$ cat config.mk
export PLATFORM = asap7
export DESIGN_NAME = fifo_axis_drain
export DESIGN_NICKNAME = d
export VERILOG_FILES = /design/src/rtl/fifo_axis_drain.sv
export SDC_FILE = /design/constraint.sdc
export NUM_CORES = 1
export LEC_CHECK = 0
export ABC_CLOCK_PERIOD_IN_PS = 370
export BUFFER_PORTS_ARGS = -buffer_cell BUFx2_ASAP7_75t_R
export CAP_MARGIN = 25
export CORE_MARGIN = 1.5
export CORE_UTILIZATION = 57
export CORNER = TC
export CTS_CLUSTER_DIAMETER = 20
export DETAILED_ROUTE_END_ITERATION = 10
export PLACE_DENSITY = 0.83
export SYNTH_ARGS = -nofsm -noshare
export SYNTH_HDL_FRONTEND = slang
export SYNTH_SLANG_ARGS = --single-unit
$ cat constraint.sdc
# times in ps, capacitances in fF
create_clock -name CLK -period 370 [get_ports CLK]
set_input_delay 37 -clock CLK [delete_from_list [all_inputs] [get_ports CLK]]
set_output_delay 37 -clock CLK [all_outputs]
set_load 2 [all_outputs]
$ cat src/rtl/fifo_axis_drain.sv
// Drain stage: pulls PKT_LEN words from a registered-read FIFO and replays
// them as an AXI-Stream packet through a 2-entry skid buffer.
module fifo_axis_drain #(
  parameter int unsigned DATA_WIDTH = 32,
  parameter int unsigned PKT_LEN    = 16
) (
  input  logic                  CLK,
  input  logic                  RESETN,
  input  logic                  START,
  output logic                  BUSY,
  output logic                  DONE,
  output logic                  FIFO_RD_CMD,
  input  logic [DATA_WIDTH-1:0] FIFO_RD_DATA,
  input  logic                  FIFO_EMPTY,
  output logic [DATA_WIDTH-1:0] M_AXIS_TDATA,
  output logic                  M_AXIS_TVALID,
  input  logic                  M_AXIS_TREADY,
  output logic                  M_AXIS_TLAST
);

  localparam int unsigned CW = $clog2(PKT_LEN + 1);
  localparam logic [CW-1:0] LP_LEN  = CW'(PKT_LEN);
  localparam logic [CW-1:0] LP_LAST = CW'(PKT_LEN - 1);
  localparam logic [CW-1:0] LP_ONE  = CW'(1);

  typedef enum logic [1:0] {
    S_IDLE  = 2'd0,
    S_RUN   = 2'd1,
    S_DRAIN = 2'd2
  } state_t;

  state_t                r_state;
  state_t                w_state_nxt;
  logic [CW-1:0]         r_rd_issued;
  logic [CW-1:0]         r_beat;
  logic                  r_inflight;
  logic [DATA_WIDTH-1:0] r_buf [2];
  logic                  r_head;
  logic                  r_tail;
  logic [1:0]            r_occ;

  logic                  w_rd_cmd;
  logic                  w_pop;
  logic                  w_valid;
  logic                  w_last;
  logic                  w_done;
  logic                  w_start;
  logic [2:0]            w_pending;

  // Words already committed to the buffer: stored plus the one arriving now.
  assign w_pending = {1'b0, r_occ} + {2'b00, r_inflight};

  // Next-state, read credit and stream handshake decode.
  always_comb begin
    w_state_nxt = r_state;
    w_valid     = (r_occ != 2'd0);
    w_pop       = w_valid && M_AXIS_TREADY;
    w_last      = w_valid && (r_beat == LP_LAST);
    w_start     = (r_state == S_IDLE) && START;
    w_rd_cmd    = (r_state == S_RUN) && !FIFO_EMPTY &&
                  (r_rd_issued < LP_LEN) && (w_pending < 3'd2);
    w_done      = (r_state == S_DRAIN) && w_pop && w_last;
    unique case (r_state)
      S_IDLE:  if (START) w_state_nxt = S_RUN;
      S_RUN:   if (w_rd_cmd && (r_rd_issued == LP_LAST)) w_state_nxt = S_DRAIN;
      S_DRAIN: if (w_done) w_state_nxt = S_IDLE;
      default: w_state_nxt = S_IDLE;
    endcase
  end

  // FSM state register.
  always_ff @(posedge CLK or negedge RESETN) begin
    if (!RESETN) r_state <= S_IDLE;
    else         r_state <= w_state_nxt;
  end

  // Read-issue and beat counters plus the read-latency tracker.
  always_ff @(posedge CLK or negedge RESETN) begin
    if (!RESETN) begin
      r_rd_issued <= '0;
      r_beat      <= '0;
      r_inflight  <= 1'b0;
    end else begin
      r_inflight <= w_rd_cmd;
      if (w_start)       r_rd_issued <= '0;
      else if (w_rd_cmd) r_rd_issued <= r_rd_issued + LP_ONE;
      if (w_done)        r_beat <= '0;
      else if (w_pop)    r_beat <= r_beat + LP_ONE;
    end
  end

  // Two-entry ring buffer: returning FIFO data is always accepted at the tail.
  always_ff @(posedge CLK or negedge RESETN) begin
    if (!RESETN) begin
      for (int unsigned i = 0; i < 2; i++) r_buf[i] <= '0;
      r_head <= 1'b0;
      r_tail <= 1'b0;
      r_occ  <= 2'd0;
    end else begin
      if (r_inflight) begin
        r_buf[r_tail] <= FIFO_RD_DATA;
        r_tail        <= ~r_tail;
      end
      if (w_pop) r_head <= ~r_head;
      unique case ({r_inflight, w_pop})
        2'b10:   r_occ <= r_occ + 2'd1;
        2'b01:   r_occ <= r_occ - 2'd1;
        default: r_occ <= r_occ;
      endcase
    end
  end

  // The read credit rule must keep a returning word from landing on a full buffer.
  always_ff @(posedge CLK) begin
    if (RESETN && r_inflight) assert (r_occ != 2'd2);
  end

  assign BUSY          = (r_state != S_IDLE);
  assign DONE          = w_done;
  assign FIFO_RD_CMD   = w_rd_cmd;
  assign M_AXIS_TDATA  = r_buf[r_head];
  assign M_AXIS_TVALID = w_valid;
  assign M_AXIS_TLAST  = w_last;

endmodule

; After elaboration in Yosys (flattened, before gate mapping)
; Cells that the tools add are included.
[word_totals]
reg_bits = 81
in_bits = 37
wordCells = 65
[classes]
add_sub_neg = 5
n_lt_le_gt_ge = 5
eq_ne = 9
mux = 15
bitwise = 4
reduce_logical = 18
[ops]
columns = operator, n
row1 = $mux 32, 4
row2 = $bwmux 64, 1
row3 = $demux 32 s1, 1
row4 = $mux 5, 4
row5 = $add 5x1->5 const B, 2
row6 = $eq 5x4->1 const B, 2
row7 = $logic_and 1x1->1, 10
row8 = $reduce_bool 2->1, 5
row9 = $mux 2, 3
row10 = $pmux 2 s3, 1
row11 = $lt 5x5->1 const B, 1
row12 = $eq 2x1->1 const B, 2
row13 = $eq 2x2->1 const B, 2
row14 = $ge 2x2->1 const B, 2
row15 = $ne 2x2->1 const B, 2
row16 = $not 1->2, 2
row17 = $pmux 2 s2, 1
row18 = $add 2x1->3, 1
row19 = $lt 3x2->1 const B, 1
row20 = $reduce_and 3->1, 1
row21 = $add 2x1->2 const B, 1
row22 = $logic_not 2->1, 1
row23 = $lt 2x1->1 const B, 1
row24 = $ne 2x1->1 const B, 1
row25 = 3 further kinds, 4

; Longest topological paths before layout
; Gate-level depths: netlist of the first run.
[depth]
word_depth = 7
mapped_depth = 7

; Worst setup path before layout of the first run
; Ideal clock, no wire load.
[synth_path]
path_kind = reg2out
from = reg r_occ[0]
to = out DONE
arrival_ps = 201.7
path_slack_ps = 131.3
stages_incl_launch_ff = 4
cell_sequence = DFFASRHQNx1 NAND2x2 AND5x2 AND4x1
[synth_lines]
columns = item, line_no
row1 = start: declaration, 40  ; logic [1:0] r_occ;
row2 = start signal: assignment, 106  ; 2'b10: r_occ <= r_occ + 2'd1;
row3 = start signal: assignment, 107  ; 2'b01: r_occ <= r_occ - 2'd1;
row4 = start signal: assignment, 108  ; default: r_occ <= r_occ;
row5 = $reduce_bool 2->1, 56  ; w_valid = (r_occ != 2'd0);
row6 = via M_AXIS_TVALID, 16  ; output logic M_AXIS_TVALID,
row7 = $logic_and 1x1->1, 58  ; w_last = w_valid && (r_beat == LP_LAST);
row8 = via M_AXIS_TLAST, 18  ; output logic M_AXIS_TLAST
row9 = $logic_and 1x1->1, 62  ; w_done = (r_state == S_DRAIN) && w_pop && w_last;
row10 = end: declaration, 11  ; output logic DONE,
; The timed path passes the listed nets, and every way through them passes these cells.

; Worst setup path in the final report of the first run
[layout_path]
from = reg r_occ[1]
to = out DONE
[layout_between]
elab_chain_len = 4
[layout_rtl]
columns = item, line_no
row1 = $reduce_bool 2->1 *, 56
row2 = $logic_and 1x1->1, 57  ; w_pop = w_valid && M_AXIS_TREADY;
row3 = $logic_and 1x1->1, 62
row4 = $logic_and 1x1->1 *, 62
; Mark *: on every way between the ends. The rest lies on a longest branch, timed or not.

==> qor.txt, run 1 <==
max-cap violations - 0
WL M3 - 504 um
Vias/cell - 5.98
HPWL Detailed - 703 um
Skew-Pair Late Insertion Delay - 64 ps
Mapped Area - 57.8 um^2
FILL cells - 511
fin crit share - 0.894
max frequency - 3020 MHz
Pwr per Cell Area - 18800 nW/um^2
grt total ovfl - 0
Post-route DRC - 0
worst vdd ir - 0.00640 V
Seq pwr share - 0.386
switching part of the total power - 0.385
largest net degree at the start of global routing - 65
DR vias - 3964
DRT iter0 DRCs - 177
Die X - 13.1 um
CTS tree - built
clk slew on worst S/H paths - 40 ps
clk sinks - 81
crit start category - register
Layout area overhead - 25.6%
setup slack at placement - 106 ps
Hold Vio Cnt, Final - 0
final slew viol count - 0
Seq/Total Area, Yosys - 0.531
row cnt - 36
M2 wire length - 379 um
Final Util - 0.744
total die area - 171 um^2
critical path class - register to output port
synthesized area per cell - 0.149 um^2
Hold WC Path Type - input pin to asynchronous set/reset pin
H-tree levels - 3
Synth Register Bits - 81
required time of the worst setup path - 333 ps
clk buf depth - 2
M4 Routed Length - 104 um
Inserted Clock Buffers - 9
Post-Synthesis Cells - 388
CP endpoint kind - output port
share of cells above drive strength 1 - 0.338
post-route ant nets - 0
Power Total - 1.37 mW
Layout Nets - 624
IO Pins - 74
Root Buffer - BUFx2
Comb power frac - 0.515
Netlist cell types - 29
P_int - 842 uW
minimum clock period - 331 ps
area taken by multi-input logic gates - 23.3 um^2
worst slew pin tran - 115 ps
GRT Overall Usage - 0.0762
Final Setup Violations - 0
per-cell routed wire length - 1.56 um
first-pass GRT wire length - 1.71 mm
switching power - 526 uW
Seq. cell area - 30.7 um^2
Slew headroom - 0.641
CTS resizes - 0
CP max FO - 5
vias in the first global route - 3758
Final WS setup - 39.2 ps
clock share of power - 0.098
Final TNS setup - 0 ps
routed wire length - 1.03 mm
Clock Skews - 6.76 ps
die height - 13.1 um
Initial Util - 0.592
GPL Wtd Cong - 0.538
yosys warns - 1
Critical Path AT - 294 ps
Port Buffers - 73
reg2reg path depth - 5
leakage - 44.1 nW
DR pass1 iterations - 3
Core ar. - 97.6 um^2
n_diodes - 0
status - completed
RSZ-0062 raised after global routing - false
==> cell usage after synthesis, drive strengths merged <==
master      n  area (um^2)
DFFASRHQN  81         30.7
NAND3       1        0.292
NOR2       71         6.27
OAI21       2        0.233
AO32        1        0.117
XNOR2       7         1.14
OR3         1       0.0875
AOI21       3        0.350
AND3        8        0.700
TIEHI       1       0.0437
AND2        4        0.350
AND4        2        0.204
OAI22       1        0.146
XOR2        1        0.160
OR2         1       0.0875
OR4         1        0.102
INV        40         1.78
OA21       34         3.47
BUF        23         2.00
OA211       1        0.117
AND5        1        0.292
NAND2      38         3.50
AO21       65         5.69
==> layout by cell type, fill, tap and decap left out, types with 4 or more instances in the layout <==
cell         count
XNOR2x2          6
NAND2x1         35
BUFx2          137
NOR2x1          70
AND2x2           4
AO21x1          65
OA21x2          34
TIEHIx1         81
DFFASRHQNx1     81
INVx1           39
AND3x1           8
==> state kept, by name, summed over array words and instances, names as in the netlist <==
| signal | flops |
|---|---|
| r_beat | 5 |
| r_buf | 64 |
| r_head | 1 |
| r_inflight | 1 |
| r_occ | 2 |
| r_rd_issued | 5 |
| r_state | 2 |
| r_tail | 1 |
==> metrics by stage <==
stage / hold WS [ps] / instance area [um^2] / instances
floorplan: 15.8 / 61.3 / 468
global placement: 52.0 / 67.4 / 595
detailed placement: 53.6 / 67.4 / 595
CTS: 1.94 / 71.3 / 645
global route: 0.279 / 72.6 / 663
finish: 4.00 / 72.6 / 663
==> power by group through the flow <==
stage / logic [mW] / clock network, mW / registers, mW
2_1_floorplan: 0.581 / 0 / 0.521
3_3_place_gp: 0.690 / 0 / 0.534
3_5_place_dp: 0.699 / 0 / 0.537
4_1_cts: 0.707 / 0.136 / 0.529
5_1_grt: 0.744 / 0.144 / 0.537
6_report: 0.704 / 0.135 / 0.529
==> layer usage <==
| metal | part of all wire | vias up | track usage |
|---|---|---|---|
| M7 | 0 | - | 0 |
| M4 | 0.10 | 52 | 0.0249 |
| M3 | 0.49 | 249 | 0.152 |
| M1 | - | 1546 | - |
| M2 | 0.37 | 2117 | 0.170 |
| M6 | 0 | 0 | 0 |
| M5 | 0.044 | 0 | 0.0275 |
==> worst paths after layout <==
kind                                      start         to  slack, ps
worst min-delay path                     RESETN  r_buf[60]          4
min in group CLK                FIFO_RD_DATA[0]  r_buf[32]          5
worst max-delay path                   r_occ[1]       DONE         39
worst min register to register        r_beat[4]  r_beat[4]         58
max in group asynchronous                RESETN  r_buf[40]        320
worst max register to register       r_inflight  r_buf[33]         85
==> kinds of logic (layout without fill, tap and decap cells) <==
logic type / Yosys count / after routing / synth area share
buf+inv: 63 / 186 / 0.0653
other cells: 1 / 81 / 0.000756
flops: 81 / 81 / 0.531
xor+xnor: 8 / 8 / 0.0224
simple gates: 128 / 128 / 0.205
compound gates: 107 / 107 / 0.175
==> worst max-delay path, stage by stage, from the launching register on <==
cell         delay, ps
DFFASRHQNx1         92
NAND2x2             31
AND5x2              50
AND4x1              32
BUFx2               22
==> repair_timing <==
action / in CTS / in global routing
hold endpoints to repair: 84 / 26
setup buffers: 0 / 0
hold buffers: 35 / 18
==> layout make-up <==
type	instances	share of cell area
multi-input cells	243	0.321
tie cells	81	0.0488
inverters	40	0.0245
well taps	72	0.0289
clock inverters	2	0.00201
repair buffers	131	0.136
flip-flops and latches	81	0.423
clock buffers	13	0.0163
(Power assumes the default switching activity.)
==> run 2, diff against run 1 <==
CORE_UTILIZATION = 38   (was 57)
PLACE_DENSITY = 0.6   (was 0.83)
==> qor.txt, run 2 (synthesized netlist as in run 1, its figures left out) <==
CP endpoint kind - output port
crit-path leading delay family - simple AND/OR/NAND/NOR gates
Slowest-stage cell, CP - DFFASRHQNx1
Pwr per Cell Area - 19300 nW/um^2
critical path class - register to output port
CP max FO - 5
grt total ovfl - 0
max-cap violations - 0
worst slew pin tran - 187 ps
Skew-Pair Late Insertion Delay - 64 ps
RSZ-0062 raised after global routing - false
Die X - 15.3 um
setup slack at placement - 116 ps
M4 Routed Length - 71 um
most frequent cells in the layout - BUFx2 (108), DFFASRHQNx1 (81), TIEHIx1 (81)
clk sinks - 81
Buf/Inv on CP - 1
per-cell routed wire length - 1.57 um
area taken by multi-input logic gates - 23.3 um^2
FILL cells - 816
fin crit share - 0.880
Largest regs - r_buf x64, r_beat x5, r_rd_issued x5
share of cells above drive strength 1 - 0.319
Clock Skews - 4.15 ps
Core ar. - 150 um^2
vias in the first global route - 3772
DRT iter0 DRCs - 77
Hold WC Path Type - input pin to register
clk buf depth - 2
fin cells - 664
Critical Path AT - 289 ps
CTS tree - built
required time of the worst setup path - 333 ps
DR pass1 iterations - 3
n_diodes - 0
die height - 15.3 um
Top reg by flops - r_buf
Post-route DRC - 0
post-route ant nets - 0
CP cell instances - NAND2x2 -> AND5x2 -> AND4x1 -> BUFx2
first-pass GRT wire length - 1.73 mm
H-tree levels - 3
clk slew on worst S/H paths - 26 ps
Hold Vio Cnt, Final - 0
largest net degree at the start of global routing - 65
M2 wire length - 425 um
total die area - 235 um^2
Initial Util - 0.387
Layout Nets - 606
Vias/cell - 5.72
placed insts - 614
final slew viol count - 0
DR vias - 3796
commonest non-fill, non-tap cell in the layout - BUFx2
WL M3 - 491 um
Port Buffers - 73
Slew headroom - 0.416
routed wire length - 1.05 mm
HPWL Detailed - 712 um
Inserted Clock Buffers - 9
status - completed
Root Buffer - BUFx4
minimum clock period - 326 ps
row cnt - 45
leakage - 43.5 nW
max reg flops - 64
Final WS setup - 44.3 ps
IO Pins - 74
Seq. cell area - 30.7 um^2
Layout area overhead - 24.8%
GPL Wtd Cong - 0.531
worst vdd ir - 0.00351 V
Final TNS setup - 0 ps
slowest stage delay, CP - 85 ps
max frequency - 3070 MHz
crit start category - register
GRT Overall Usage - 0.0574
Final Setup Violations - 0
==> run 2: cell types whose count changed in the layout (fill, tap and decap cells not counted) <==
cell   before  now
BUFx4       0    9
INVx3       3    4
BUFx2     137  108
BUFx3       2    3
INVx4       0    1
==> run 2: routing by layer <==
metal  track usage  part of all wire
M2           0.127              0.41
M3           0.109              0.47
M4          0.0198             0.068
M5          0.0276             0.054
M6               0                 0
M7               0                 0
==> run 2: path summary, 6_finish.rpt <==
check	from	endpoint	slack, ps	cells after the start
worst max-delay path	r_occ[0]	DONE	44	4
worst min-delay path	M_AXIS_TREADY	r_beat[4]	7	3
worst max register to register	r_inflight	r_buf[54]	113	5
worst min register to register	r_beat[4]	r_beat[4]	59	1
max in group asynchronous	RESETN	r_buf[39]	244	3
min in group asynchronous	RESETN	r_buf[30]	8	2
==> run 2: layout make-up <==
type | count | share of cell area
clock inverters | 4 | 0.00424
inverters | 40 | 0.0246
clock buffers | 12 | 0.0190
flip-flops and latches | 81 | 0.425
tie cells | 81 | 0.0491
repair buffers | 113 | 0.119
well taps | 90 | 0.0364
multi-input cells | 243 | 0.323
==> run 2: tightest hold or removal path: stages <==
cell and delay (ps):
BUFx2 25, NAND2x2 17, OAI22x1 9
==> run 2: power breakdown <==
group | internal (mW) | switching (mW)
logic | 0.367 | 0.337
registers | 0.422 | 0.105
clock network | 0.0712 | 0.0901
==> run 2: repair_timing <==
| action | in CTS | in global routing |
|---|---|---|
| setup buffers | 0 | 0 |
| hold buffers | 34 | 0 |
| gates resized for setup | 0 | 0 |
| endpoints found under the hold margin | 68 | 0 |
==> run 2: stage by stage <==
step | cell area, um^2 | power (mW) | utilization | hold slack [ps]
3_5_place_dp | 68.0 | 1.24 | 0.455 | 59.9
5_1_grt | 72.2 | 1.46 | 0.483 | 2.72
4_1_cts | 72.2 | 1.41 | 0.483 | 4.28
3_3_place_gp | 68.0 | 1.23 | 0.455 | 58.6
2_1_floorplan | 61.3 | 1.10 | - | 15.8
6_report | 72.2 | 1.39 | 0.483 | 6.95
